[src/rtl/dmi_stream_bridge.sv]
`default_nettype none
// +----------------------------------------------------------------------------+
// | Module      : dmi_stream_bridge                                            |
// | Description : Byte-stream front end for the debug module interface.        |
// |               Framed commands arrive on an 8-bit valid/ready RX stream.    |
// |               The bridge issues one DMI read or write per command and      |
// |               returns read data, ACK or NAK on an 8-bit valid/ready TX     |
// |               stream.                                                      |
// | Revision    : 1.0 - initial release                                        |
// +----------------------------------------------------------------------------+
// | Command framing: byte0[7] = write, byte0[6:0] = DMI address.               |
// |   A write is followed by 4 data bytes, LSB first. A read has no payload.   |
// | Response: a read returns 4 bytes, LSB first; a write returns ACK_BYTE.     |
// |   A timed-out access returns NAK_BYTE.                                     |
// |                                                                            |
// | Optional feature macro: DMI_BRIDGE_TIMEOUT_EN                              |
// |   Defined   : the access is abandoned after TIMEOUT_CYCLES WAIT cycles.    |
// |               oErr is a sticky timeout flag, cleared by the next command.  |
// |   Undefined : WAIT lasts until iDmAccessValid arrives; oErr is tied to 0.  |
// |                                                                            |
// | Ports:                                                                     |
// |   iClk, iRst          clock, asynchronous active-high reset                |
// |   iRxData/iRxValid/oRxReady   command byte stream in                       |
// |   oTxData/oTxValid/iTxReady   response byte stream out                     |
// |   oDmReq/oDmWrite/oDmAddr/oDmWdata   DMI request, held during access      |
// |   iDmRdata/iDmAccessValid     DMI read data and completion strobe          |
// |   oBusy                       bridge is not idle                           |
// |   oErr                        sticky timeout flag                          |
// +----------------------------------------------------------------------------+
module dmi_stream_bridge #(
  parameter int unsigned TIMEOUT_CYCLES = 255,
  parameter logic [7:0]  ACK_BYTE       = 8'hA5,
  parameter logic [7:0]  NAK_BYTE       = 8'h5A
) (
  input  logic        iClk,
  input  logic        iRst,
  input  logic [7:0]  iRxData,
  input  logic        iRxValid,
  output logic        oRxReady,
  output logic [7:0]  oTxData,
  output logic        oTxValid,
  input  logic        iTxReady,
  output logic        oDmReq,
  output logic        oDmWrite,
  output logic [6:0]  oDmAddr,
  output logic [31:0] oDmWdata,
  input  logic [31:0] iDmRdata,
  input  logic        iDmAccessValid,
  output logic        oBusy,
  output logic        oErr
);

  typedef enum logic [1:0] {
    S_IDLE   = 2'd0,
    S_RXDATA = 2'd1,
    S_WAIT   = 2'd2,
    S_TX     = 2'd3
  } state_t;

  state_t      state_q, state_d;
  logic        write_q, write_d;
  logic [6:0]  addr_q, addr_d;
  logic [31:0] wdata_q, wdata_d;
  logic [1:0]  rx_cnt_q, rx_cnt_d;
  logic [1:0]  tx_idx_q, tx_idx_d;
  // Index of the final response byte: 3 for read data, 0 for ACK/NAK.
  logic [1:0]  tx_last_q, tx_last_d;
  logic [31:0] resp_q, resp_d;

  logic        w_rx_ready;
  logic        w_rx_fire;
  logic        w_tx_fire;
  logic        w_timeout;

  assign w_rx_ready = (state_q == S_IDLE) || (state_q == S_RXDATA);
  assign w_rx_fire  = iRxValid && w_rx_ready;
  assign w_tx_fire  = (state_q == S_TX) && iTxReady;

`ifdef DMI_BRIDGE_TIMEOUT_EN
  localparam int unsigned      c_TO_W    = (TIMEOUT_CYCLES > 1) ? $clog2(TIMEOUT_CYCLES) : 1;
  localparam logic [c_TO_W-1:0] c_TO_LAST = c_TO_W'(TIMEOUT_CYCLES - 1);

  logic [c_TO_W-1:0] to_cnt_q, to_cnt_d;
  logic              err_q, err_d;

  // The counter holds the number of WAIT edges already seen, so the access
  // is abandoned on the TIMEOUT_CYCLES-th WAIT edge. A coincident strobe wins.
  assign w_timeout = (state_q == S_WAIT) && !iDmAccessValid && (to_cnt_q == c_TO_LAST);

  always_comb begin
    to_cnt_d = '0;
    err_d    = err_q;
    if (state_q == S_WAIT) begin
      to_cnt_d = to_cnt_q + c_TO_W'(1);
    end
    if (w_timeout) begin
      err_d = 1'b1;
    end else if ((state_q == S_IDLE) && w_rx_fire) begin
      err_d = 1'b0;
    end
  end

  always_ff @(posedge iClk or posedge iRst) begin
    if (iRst) begin
      to_cnt_q <= '0;
      err_q    <= 1'b0;
    end else begin
      to_cnt_q <= to_cnt_d;
      err_q    <= err_d;
    end
  end

  assign oErr = err_q;
`else
  // No timeout path in this build; the parameter is still referenced so the
  // parameter list is identical in both builds.
  assign w_timeout = 1'b0 & (TIMEOUT_CYCLES != 0);
  assign oErr      = 1'b0;
`endif

  // Next-state and datapath decode.
  always_comb begin
    state_d   = state_q;
    write_d   = write_q;
    addr_d    = addr_q;
    wdata_d   = wdata_q;
    rx_cnt_d  = rx_cnt_q;
    tx_idx_d  = tx_idx_q;
    tx_last_d = tx_last_q;
    resp_d    = resp_q;

    case (state_q)
      S_IDLE: begin
        if (w_rx_fire) begin
          write_d  = iRxData[7];
          addr_d   = iRxData[6:0];
          rx_cnt_d = 2'd0;
          state_d  = iRxData[7] ? S_RXDATA : S_WAIT;
        end
      end

      S_RXDATA: begin
        if (w_rx_fire) begin
          wdata_d[{rx_cnt_q, 3'b000} +: 8] = iRxData;
          rx_cnt_d = rx_cnt_q + 2'd1;
          if (rx_cnt_q == 2'd3) begin
            state_d = S_WAIT;
          end
        end
      end

      S_WAIT: begin
        if (iDmAccessValid) begin
          tx_idx_d = 2'd0;
          if (write_q) begin
            resp_d    = {24'h0, ACK_BYTE};
            tx_last_d = 2'd0;
          end else begin
            resp_d    = iDmRdata;
            tx_last_d = 2'd3;
          end
          state_d = S_TX;
        end else if (w_timeout) begin
          resp_d    = {24'h0, NAK_BYTE};
          tx_last_d = 2'd0;
          tx_idx_d  = 2'd0;
          state_d   = S_TX;
        end
      end

      S_TX: begin
        if (w_tx_fire) begin
          if (tx_idx_q == tx_last_q) begin
            tx_idx_d = 2'd0;
            state_d  = S_IDLE;
          end else begin
            tx_idx_d = tx_idx_q + 2'd1;
          end
        end
      end

      default: begin
        state_d = S_IDLE;
      end
    endcase
  end

  always_ff @(posedge iClk or posedge iRst) begin
    if (iRst) begin
      state_q   <= S_IDLE;
      write_q   <= 1'b0;
      addr_q    <= 7'h00;
      wdata_q   <= 32'h0;
      rx_cnt_q  <= 2'd0;
      tx_idx_q  <= 2'd0;
      tx_last_q <= 2'd0;
      resp_q    <= 32'h0;
    end else begin
      state_q   <= state_d;
      write_q   <= write_d;
      addr_q    <= addr_d;
      wdata_q   <= wdata_d;
      rx_cnt_q  <= rx_cnt_d;
      tx_idx_q  <= tx_idx_d;
      tx_last_q <= tx_last_d;
      resp_q    <= resp_d;
    end
  end

  // Outputs are decoded from registered state only, so an asynchronous reset
  // removes the request and any pending response immediately.
  assign oRxReady = w_rx_ready;
  assign oTxValid = (state_q == S_TX);
  assign oTxData  = (state_q == S_TX) ? resp_q[{tx_idx_q, 3'b000} +: 8] : 8'h00;
  assign oDmReq   = (state_q == S_WAIT);
  assign oDmWrite = write_q;
  assign oDmAddr  = addr_q;
  assign oDmWdata = wdata_q;
  assign oBusy    = (state_q != S_IDLE);

endmodule
`default_nettype wire

[config.mk]
export PLATFORM = ihp-sg13g2
export DESIGN_NAME = dmi_stream_bridge
export DESIGN_NICKNAME = d
export VERILOG_FILES = /design/src/rtl/dmi_stream_bridge.sv
export SDC_FILE = /design/constraint.sdc
export NUM_CORES = 1
export LEC_CHECK = 0
export CORE_ASPECT_RATIO = 1.1
export CORE_MARGIN = 20
export CORE_UTILIZATION = 35
export CTS_BUF_LIST = sg13g2_buf_4 sg13g2_buf_8
export CTS_CLUSTER_DIAMETER = 40
export DETAILED_ROUTE_END_ITERATION = 8
export DONT_BUFFER_PORTS = 1
export HOLD_SLACK_MARGIN = 0.03
export PLACE_DENSITY_LB_ADDON = 0.05
export SETUP_SLACK_MARGIN = 0.2
export SLEW_MARGIN = 5
export SYNTH_ARGS = -nofsm -noshare
export SYNTH_HDL_FRONTEND = slang
export SYNTH_SLANG_ARGS = --single-unit
[constraint.sdc]
create_clock -name iClk -period 3.95 [get_ports iClk]
set_input_delay 0.5925 -clock iClk [delete_from_list [all_inputs] [get_ports iClk]]
set_output_delay 0.5925 -clock iClk [all_outputs]
set_load 0.01 [all_outputs]
==> summary.md, run 1 <==
| Metric | Value |
|---|---|
| Pre-CTS WS | `~2.2 ns` |
| Detail Route Metal3 WL | `6280 um` |
| Final setup fails | `0` |
| DR iter-0 viols | `between 70 and 80` |
| Final GP Congestion | `~0.54` |
| Largest net degree at the start of global routing | `17` |
| Detail Route Metal4 WL | `approximately 9 um` |
| Resized cells post-CTS | `0` |
| Clock Latency Late Sink | `approximately 0.33 ns` |
| CTS max path bufs | `2` |
| Row count | `36` |
| XOR/XNOR share of the synthesized area | `0` |
| R2r setup slk | `2.46 ns` |
| Mux cell area share after synthesis | `0.163` |
| Total Routing Usage GR | `0.0575` |
| Max VDD drop | `between 0.0015 and 0.002 V` |
| Max_cap viols | `0` |
| Slew HR | `0.744` |
| Post-DRT Antenna Nets | `0` |
| CTS Hold Buffers Added | `0` |
| Core Region | `17,500 um^2` |
| Initial antenna violation count | `0` |
| Cts bufs inserted | `17` |
| First-pass GRT wire length | `around 19,000 um` |
| I/O pin count | `just under 100` |
| Die H | `approximately 180 um` |
| Htree depth | `4` |
| Post-CTS Setup Bufs | `0` |
| Synth Area per Inst | `21.3 um^2` |
| Worst-margin pin slew | `0.642 ns` |
| Starting density of the core | `0.368` |
| Synth Instances | `roughly 300` |
| Fmax | `approximately 490 MHz` |
| Max-fanout violation count | `1` |
| Largest family of logic cells by synthesized area | `multiplexers` |
| Clk pin slew, worst setup/hold paths | `around 0.03 ns` |
| Die X | `between 150 and 200 um` |
| Total Routed Length | `around 13,000 um` |
| Die footprint | `a little over 30,000 um^2` |
| Crit-path max FO | `8` |
| Final setup TNS | `0 ns` |
| Setup Skew | `around 0.0041 ns` |
| Vias in the first global route | `between 2,000 and 2,500` |
| Sink Count | `around 80` |
| DRC viols | `0` |
| Hold Crit Class | `flip-flop to flip-flop` |
| DR vias | `around 2,200` |
| Final worst setup slack | `1.92 ns` |
| Syn_nets | `347` |
| Final global-route overflow total | `0` |
| CP arrival | `around 1.4 ns` |
| CTS Root Cell | `buf_4` |
| LEAKAGE | `702 nW` |
| Compound-Gate Fraction of Synth Area | `0.0651` |
| Min Clock Period, post-route | `slightly above 2 ns` |
| Seq/Total Area, Yosys | `0.602` |
| Well tap count | `0` |
| Metal2 WL | `about 6300 um` |
| Unique cell type count in the Yosys netlist | `24` |
| Failing checks | `max-fanout violations` |
| I/O Buffers | `0` |
| Layout Nets | `378` |
| Area growth syn-to-layout | `6.88%` |
| Slew Viols, Final | `0` |
| Unrepaired setup endpoints after global routing | `no` |
| Kind of end point of the critical path | `output port` |
| Outcome | `finished with violations` |
| CTS tree | `built` |
| Cell Pwr Density | `428 nW/um^2` |
| First drt pass iteration count | `4` |
| Hold_ws | `approximately 0.28 ns` |
| Synthesis-stage register bit count | `79` |
| Overall Power | `0.00294 W` |
| Layout cell share with drive strength beyond 1 | `0.0542` |
| Worst EP required | `between 3 and 4 ns` |
| Final hold viol count | `0` |
| DP HPWL | `approximately 10000 um` |
| Final worst-path cycle share | `0.514` |
| Drt wl/cell | `about 38 um` |
| Vias per cell | `~6.5` |
| Startpoint Class | `flip-flop` |
| Crit path kind | `flip-flop to output port` |
| Ant. Diodes | `0` |
| Synth Warn # | `1` |
| Post-Synthesis Cell Area | `approximately 6400 um^2` |
| Area share of and/or/nand/nor cells after synthesis | `0.132` |
==> state kept, by name, summed over array words and instances (netlist names) <==
signal     cells
oDmWdata      32
resp_q        32
oDmAddr        7
rx_cnt_q       2
state_q        2
tx_idx_q       2
oDmWrite       1
tx_last_q      1
==> worst max-delay path, cell delays in order, from the launching register on <==
cell and delay (ns):
dfrbpq_1 0.24, buf_1 0.41, mux4_1 0.34, nor2b_1 0.11
==> per-layer routing <==
metal	global-route usage	share of wire	vias to the layer above
Metal1	-	-	1162
Metal2	0.133	0.50	998
Metal3	0.100	0.50	4
Metal4	0	0.00071	2
Metal5	0	0.000079	-
==> layout by cell type, fill, tap and decap left out, types with 2 or more instances in the layout <==
master and instances:
o21ai_1 35, inv_1 9, dfrbpq_1 79, mux2_1 41
and2_1 2, nand2_1 34, a21oi_1 7, nor2b_1 15
nand3b_1 2, nor3_1 5, nand3_1 3, nand2b_1 31
buf_8 16, buf_1 33, mux4_1 8, nor2_1 4
==> logic make-up after synthesis <==
logic type      Yosys count
mux                      49
buf+inv                  29
flops                    79
compound gates           45
simple gates             99
other cells               1
==> synthesized netlist by cell type <==
cell type	n	area, um^2
a21o_1	1	12.7
a21oi_1	7	63.5
a221oi_1	1	14.5
a22oi_1	1	10.8
and2_1	2	18.1
and3_1	1	12.7
buf_1	14	102
buf_2	5	45.4
buf_8	2	47.2
dfrbpq_1	79	3870
inv_1	8	43.5
mux2_1	41	744
mux4_1	8	305
nand2_1	34	247
nand2b_1	31	281
nand3_1	3	27.2
nand3b_1	2	25.4
nor2_1	4	29.0
nor2b_1	15	136
nor3_1	5	45.4
nor3_2	1	16.3
o21ai_1	35	318
or3_1	1	12.7
tielo	1	7.26
==> area by class of cell <==
type	count	area, um^2
Clock buffer	17	392
Clock inverter	1	5.44
Fill cell	1062	10600
Inverter	8	43.5
Multi-Input combinational cell	193	2320
Sequential cell	79	3870
Tie cell	1	7.26
Timing Repair Buffer	33	240
==> path summary, 6_finish.rpt <==
path | endpoint | cells past startpoint | startpoint
setup reg to reg | oDmWdata[13] | 4 | state_q[0]
hold / removal | resp_q[21] | 2 | resp_q[21]
max in group asynchronous | tx_last_q[0] | 5 | iRst
hold reg to reg | resp_q[21] | 2 | resp_q[21]
min in group asynchronous | resp_q[11] | 2 | iRst
setup / recovery | oTxData[4] | 3 | tx_idx_q[0]
==> stage by stage <==
| stage | util | cells | cell area (um^2) |
|---|---|---|---|
| floorplan | - | 302 | 6430 |
| global placement | 0.370 | 314 | 6480 |
| detailed placement | 0.370 | 314 | 6480 |
| CTS | 0.393 | 332 | 6880 |
| global route | 0.393 | 332 | 6880 |
| finish | 0.393 | 332 | 6880 |
==> power by group <==
group          switching [W]  internal (W)
registers           0.000212       0.00160
clock network       0.000204      0.000306
logic               0.000266      0.000358
Power figures use the tool's default switching activity.
==> run 2: changes to the inputs <==
--- a/config.mk
+++ b/config.mk
@@ -5,6 +5,7 @@
 export SDC_FILE = /design/constraint.sdc
 export NUM_CORES = 1
 export LEC_CHECK = 0
+export ABC_AREA = 1
 export CORE_ASPECT_RATIO = 1.1
 export CORE_MARGIN = 20
 export CORE_UTILIZATION = 35
==> constraint.sdc (replaced) <==
create_clock -name iClk -period 2.1 [get_ports iClk]
set_input_delay 0.315 -clock iClk [delete_from_list [all_inputs] [get_ports iClk]]
set_output_delay 0.315 -clock iClk [all_outputs]
set_load 0.01 [all_outputs]
==> summary.md, run 2 <==
| Metric | Value |
|---|---|
| DP HPWL | `10,800 um (+9.7%)` |
| CTS Root Cell | `buf_4` |
| R2r setup slk | `0.76 ns (-1.70 ns)` |
| Final global-route overflow total | `0 (unchanged)` |
| Detail Route Metal3 WL | `6010 um (-4.4%)` |
| Reg area | `3870 um^2 (unchanged)` |
| Crit path kind | `flip-flop to output port` |
| Die footprint | `30,700 um^2 (-0.46%)` |
| Final GP Congestion | `0.531 (-0.77%)` |
| Core Region | `17,500 um^2 (unchanged)` |
| LEAKAGE | `694 nW (-1.1%)` |
| Syn_nets | `428 (+23%)` |
| Synth Warn # | `1 (unchanged)` |
| Cell Pwr Density | `761 nW/um^2 (+78%)` |
| Failing checks | `max-fanout violations` |
| Htree depth | `4 (unchanged)` |
| Final setup TNS | `0 ns (unchanged)` |
| Final setup fails | `0 (unchanged)` |
| Slew Viols, Final | `0 (unchanged)` |
| Startpoint Class | `flip-flop` |
| CP Launch Point | `tx_idx_q[0]` |
| Post-synth top area cell | `dfrbpq_1` |
| Commonest non-fill, non-tap cell in the layout | `o21ai_1` |
| Unrepaired setup endpoints after global routing | `no` |
| I/O Buffers | `0 (unchanged)` |
| Resized cells post-CTS | `0 (unchanged)` |
| CTS Hold Buffers Added | `0 (unchanged)` |
| Synth Area per Inst | `16.7 um^2 (-22%)` |
| Top FF cell, synth | `dfrbpq_1` |
| Crit-path max FO | `7 (-1)` |
| Seq/Total Area, Yosys | `0.605 (+0.00359)` |
| Well tap count | `0 (unchanged)` |
| CTS max path bufs | `2 (unchanged)` |
| Cts bufs inserted | `17 (unchanged)` |
| Final worst setup slack | `0.478 ns (-1.44 ns)` |
| Largest net degree at the start of global routing | `17 (unchanged)` |
| Most common cell in the netlist | `o21ai_1` |
| DR vias | `2,492 (+15%)` |
| Max VDD drop | `0.0248 V (+1200%)` |
| Final worst-path cycle share | `0.773` |
| Vias per cell | `5.93 (-9.1%)` |
| Most frequent CP cell | `a21oi_1` |
| Post-Synthesis Cell Area | `6400 um^2 (-0.59%)` |
| Fill cells | `1,119 (+5.4%)` |
| Dominant cells by area after synthesis | `dfrbpq_1, o21ai_1, nand2_1, a21oi_1, inv_1` |
| Crit path cell chain | `inv_1 -> buf_1 -> a21oi_1 -> o21ai_1 -> a21oi_1` |
| Pre-CTS WS | `0.748 ns (-1.44 ns)` |
| Outcome | `finished with violations` |
| Overall Power | `0.00521 W (+77%)` |
| Reg-to-Reg End | `resp_q[31]` |
| Clock Latency Late Sink | `0.33 ns (about the same)` |
| Max-fanout violation count | `1 (unchanged)` |
| Row count | `36 (unchanged)` |
| Total Routing Usage GR | `0.0615 (+0.00400)` |
| Kind of end point of the critical path | `output port` |
| Unique cell type count in the Yosys netlist | `24 (unchanged)` |
| Slowest cell on crit path | `dfrbpq_1` |
| Synth Instances | `383 (+27%)` |
| CP endpoint | `oTxData[0]` |
| Post-synth top area share | `0.605 (+0.00359)` |
| I/O pin count | `98 (unchanged)` |
| Final hold viol count | `0 (unchanged)` |
| Die X | `169 um (-0.22%)` |
| Layout Nets | `466 (+23%)` |
| Min Clock Period, post-route | `1.62 ns` |
| First-pass GRT wire length | `20,000 um (+6.4%)` |
| DRC viols | `0 (unchanged)` |
| Layout cell share with drive strength beyond 1 | `0.0857 (+0.0315)` |
| First drt pass iteration count | `4 (unchanged)` |
| CP arrival | `1.31 ns (-0.13 ns)` |
| CTS tree | `built` |
| Hold Crit Class | `primary input to flip-flop` |
| Buf+Inv Stages, Crit Path | `2 (+1)` |
| Area growth syn-to-layout | `6.98% (about the same)` |
| Fmax | `between 600 and 700 MHz` |
| DR iter-0 viols | `103 (+34%)` |
| Placed cell area | `6440 um^2 (-0.53%)` |
| Ant. Diodes | `0 (unchanged)` |
| Vias in the first global route | `2,655 (+10%)` |
| Sink Count | `79 (unchanged)` |
| CP max stage delay | `0.26 ns (-0.15 ns)` |
| Clk pin slew, worst setup/hold paths | `0.03 ns (about the same)` |
| Most frequent cells in the layout | `o21ai_1, dfrbpq_1, nand2_1` |
| Slew HR | `0.888 (+0.144)` |
| Finished Cell Area | `6840 um^2 (-0.50%)` |
| Post-placement cell count | `402 (+28%)` |
| Drt wl/cell | `32.3 um (-15%)` |
| Initial antenna violation count | `0 (unchanged)` |
| Layout Cells excl Fill | `420 (+27%)` |
| Area of the multi-input gates | `1980 um^2 (-15%)` |
| Setup Skew | `0.00387 ns (-0.000268 ns)` |
| Detail Route Metal4 WL | `38 um (+320%)` |
| Die H | `182 um (-0.23%)` |
| Post-CTS Setup Bufs | `0 (unchanged)` |
| Starting density of the core | `0.365 (-0.00218)` |
| Top cells by count, synth | `o21ai_1, dfrbpq_1, nand2_1, inv_1, a21oi_1` |
| Metal2 WL | `7510 um (+19%)` |
| Worst EP required | `1.78 ns (-1.58 ns)` |
| Total Routed Length | `13,600 um (+7.5%)` |
| Worst r2r src | `state_q[1]` |
| Crit-path leading delay family | `compound AO/OA/AOI/OAI gates` |
| Worst-margin pin slew | `0.282 ns (-0.360 ns)` |
| Post-DRT Antenna Nets | `0 (unchanged)` |
| Max_cap viols | `0 (unchanged)` |
| Crit path depth | `5 (+2)` |
| Synthesis-stage register bit count | `79 (unchanged)` |
| Worst r2r path cells | `7 (+3)` |
[run 2: changes by cell type in the layout (fill, tap and decap cells not counted), moves of 7 or more]
cell	change
nand2_2	+12
o21ai_1	+45
nand2_1	+34
a21oi_1	+27
nand2b_1	-28
mux2_1	-41
nor2_1	+7
nor2b_1	-12
inv_1	+47
mux4_1	-8
[run 2: layer usage]
layer,vias up,part of all wire,global-route usage
Metal2,1114,0.55,0.157
Metal3,8,0.44,0.0962
Metal1,1370,-,-
Metal5,-,0,0
Metal4,0,0.0028,0
[run 2: report_power, final]
group | total [W] | internal, W | switching (W)
Sequential | 0.00329 | 0.00294 | 0.000356
Combinational | 0.000945 | 0.000335 | 0.000609
Clock | 0.000973 | 0.000575 | 0.000397
[run 2: worst min path at each step]
stage,from,end,slack (ns),cells after the start
floorplan,resp_q[0],resp_q[0],0.27,2
global placement,resp_q[27],resp_q[27],0.29,2
detailed placement,resp_q[30],resp_q[30],0.29,2
CTS,iDmRdata[20],resp_q[20],0.06,2
global route,iDmRdata[22],resp_q[22],0.04,2
finish,iDmRdata[17],resp_q[17],0.07,2
[run 2: layout make-up]
type | count | share of cell area
tie | 1 | 0.00106
timing repair buffer | 37 | 0.0395
clock inverter | 1 | 0.000796
clock buffer | 17 | 0.0573
inverter | 57 | 0.0464
sequential | 79 | 0.566
multi-input combinational | 228 | 0.289
[run 2: cells by family (layout without fill, tap and decap cells)]
kind of cell | Yosys count | after routing | share of synthesized area
buffers and inverters | 75 | 112 | 0.0843
xor gates and xnor gates | 1 | 1 | 0.00227
DFF | 79 | 79 | 0.605
AOI/OAI and AO/OA | 119 | 119 | 0.170
other | 1 | 1 | 0.00113
and+or+nand+nor | 108 | 108 | 0.137
[run 2: per-stage QoR]
step | util | hold WS [ns]
global placement | 0.368 | 0.288
detailed placement | 0.368 | 0.291
finish | 0.391 | 0.0729
floorplan | - | 0.275
CTS | 0.391 | 0.0618
global route | 0.391 | 0.0377
==> run 3: changes to the inputs <==
==> constraint.sdc (replaced) <==
create_clock -name iClk -period 1.4 [get_ports iClk]
set_input_delay 0.21 -clock iClk [delete_from_list [all_inputs] [get_ports iClk]]
set_output_delay 0.21 -clock iClk [all_outputs]
set_load 0.01 [all_outputs]
==> summary.md, run 3 (synthesis gave the netlist of run 2 again) <==
| Metric | Value |
|---|---|
| Buf+Inv Stages, Crit Path | `2 (unchanged)` |
| Final worst-path cycle share | `0.866` |
| CTS max path bufs | `2 (unchanged)` |
| Commonest non-fill, non-tap cell in the layout | `o21ai_1` |
| Outcome | `finished with violations` |
| Vias per cell | `5.94 (about the same)` |
| End of the worst hold path | `oDmAddr[6]` |
| Fmax | `around 820 MHz` |
| Die X | `169 um (unchanged)` |
| Most frequent cells in the layout | `o21ai_1, dfrbpq_1, nand2_1` |
| Sink Count | `79 (unchanged)` |
| CP max stage delay | `0.22 ns (-0.04 ns)` |
| Min-delay src | `iRxValid` |
| Die footprint | `30,700 um^2 (unchanged)` |
| Crit-path max FO | `8 (+1)` |
| Slowest cell on crit path | `dfrbpq_2` |
| Clock Latency Late Sink | `0.33 ns (about the same)` |
| Slew HR | `0.877 (-0.0105)` |
| R2r setup slk | `0.30 ns (-0.46 ns)` |
| Reg-to-Reg End | `resp_q[17]` |
| Unrepaired setup endpoints after global routing | `yes` |
| Vias in the first global route | `2,987 (+13%)` |
| First-pass GRT wire length | `21,500 um (+7.1%)` |
| Worst r2r src | `state_q[1]` |
| Core Region | `17,500 um^2 (unchanged)` |
| Pint | `0.00608 W (+58%)` |
| Sw power | `0.00217 W (+60%)` |
| Area of the multi-input gates | `2090 um^2 (+5.6%)` |
| Crit-path leading delay family | `compound AO/OA/AOI/OAI gates` |
| Final GP Congestion | `0.526 (-1.1%)` |
| Setup Skew | `0.00290 ns (-0.000974 ns)` |
| CTS Root Cell | `buf_4` |
| Final hold viol count | `0 (unchanged)` |
| Die H | `182 um (unchanged)` |
| Starting density of the core | `0.365 (unchanged)` |
| Initial antenna violation count | `0 (unchanged)` |
| I/O Buffers | `0 (unchanged)` |
| Layout cell share with drive strength beyond 1 | `0.181 (+0.0949)` |
| CTS tree | `built` |
| Area growth syn-to-layout | `21.9%` |
| Worst r2r path cells | `7 (unchanged)` |
| Hold Crit Class | `primary input to flip-flop` |
| Combinational cell fraction of total power | `0.226 (+0.045)` |
| Clk pin slew, worst setup/hold paths | `0.03 ns (about the same)` |
| Well tap count | `0 (unchanged)` |
| Drt wl/cell | `31.4 um (-2.6%)` |
| Largest net degree at the start of global routing | `17 (unchanged)` |
| Crit path kind | `flip-flop to output port` |
| Hold Path Depth | `2 (unchanged)` |
| Reg area | `3880 um^2 (+0.19%)` |
| Post-placement cell count | `406 (+1.0%)` |
| First drt pass iteration count | `4 (unchanged)` |
| Worst EP required | `1.19 ns (-0.59 ns)` |
| Htree depth | `4 (unchanged)` |
| Cell Pwr Density | `1060 nW/um^2 (+39%)` |
| Failing checks | `max-fanout violations` |
| Kind of end point of the critical path | `output port` |
| Hold_ws | `0.0626 ns (-0.0103 ns)` |
| CP arrival | `1.00 ns (-0.31 ns)` |
| Final setup TNS | `0 ns (unchanged)` |
| Clock share of power | `0.176 (-0.011)` |
| Cts bufs inserted | `17 (unchanged)` |
| Slew Viols, Final | `0 (unchanged)` |
| Post-DRT Antenna Nets | `0 (unchanged)` |
| Total Routed Length | `14,600 um (+7.8%)` |
| Final worst setup slack | `0.188 ns (-0.290 ns)` |
| DR iter-0 viols | `85 (-17%)` |
| Layout Cells excl Fill | `465 (+11%)` |
| Max_cap viols | `0 (unchanged)` |
| Seq pwr share | `0.598 (-0.034)` |
| Startpoint Class | `flip-flop` |
| I/O pin count | `98 (unchanged)` |
| Crit path cell chain | `inv_4 -> buf_8 -> o21ai_1 -> a21oi_2` |
| LEAKAGE | `656 nW (-5.6%)` |
| Total Routing Usage GR | `0.0648 (+0.00322)` |
| Layout Nets | `511 (+9.7%)` |
| Final global-route overflow total | `0 (unchanged)` |
| Switching Fraction | `0.263 (+0.00191)` |
| DRC viols | `0 (unchanged)` |
| Worst-margin pin slew | `0.308 ns (+0.0264 ns)` |
| Pre-CTS WS | `0.190 ns (-0.558 ns)` |
| Final setup fails | `0 (unchanged)` |
| Max-fanout violation count | `1 (unchanged)` |
| Fill cells | `1,055 (-5.7%)` |
| Min Clock Period, post-route | `1.21 ns` |
| Ant. Diodes | `0 (unchanged)` |
| DP HPWL | `11,000 um (+1.7%)` |
| Max VDD drop | `0.0208 V (-16%)` |
| DR vias | `2,760 (+11%)` |
| Row count | `36 (unchanged)` |
[run 3: cell type report]
class | instances | share of cell area
inverters | 57 | 0.0419
multi-input cells | 228 | 0.268
repair buffers | 82 | 0.141
clock inverters | 1 | 0.000698
flip-flops and latches | 79 | 0.497
clock buffers | 17 | 0.0503
tie cells | 1 | 0.000931
[run 3: what timing repair did]
item | 4_1_cts | 5_1_grt
setup endpoints to repair | 24 | 29
pin swaps | 8 | 9
gates resized for setup | 40 | 11
hold buffers | 32 | 0
setup buffers | 7 | 2
hold endpoints to repair | 32 | 0
[run 3: worst max-delay path by stage]
stage	to	startpoint	cells after the start	slack [ns]
after floorplan	oDmAddr[0]	iRst	1	0.29
after global placement	resp_q[12]	state_q[1]	7	0.24
after detailed placement	resp_q[17]	state_q[1]	7	0.19
after CTS	oTxData[0]	tx_idx_q[0]	4	0.17
after global routing	oTxData[0]	tx_idx_q[0]	5	0.13
final	oTxData[0]	tx_idx_q[0]	4	0.19
[run 3: metrics by stage]
stage / cell area [um^2] / total power (W) / util
finish: 7800 / 0.00826 / 0.445
detailed placement: 6540 / 0.00647 / 0.373
floorplan: 6400 / 0.00594 / -
global route: 7800 / 0.00870 / 0.445
global placement: 6540 / 0.00646 / 0.373
CTS: 7690 / 0.00824 / 0.439
[run 3: power by group through the flow]
| stage | Combinational [W] | Sequential [W] | Clock, W |
|---|---|---|---|
| 3_3_place_gp | 0.00145 | 0.00501 | 0 |
| 4_1_cts | 0.00176 | 0.00499 | 0.00149 |
| 2_1_floorplan | 0.00116 | 0.00478 | 0 |
| 5_1_grt | 0.00209 | 0.00504 | 0.00156 |
| 3_5_place_dp | 0.00147 | 0.00500 | 0 |
| 6_report | 0.00187 | 0.00494 | 0.00145 |
[run 3: layer usage]
layer	routed length [um]	vias up	track usage	part of all wire
Metal2	7860	1287	0.158	0.54
Metal5	0	-	0	0
Metal3	6670	12	0.107	0.46
Metal4	86	0	0	0.0059
Metal1	-	1461	-	-
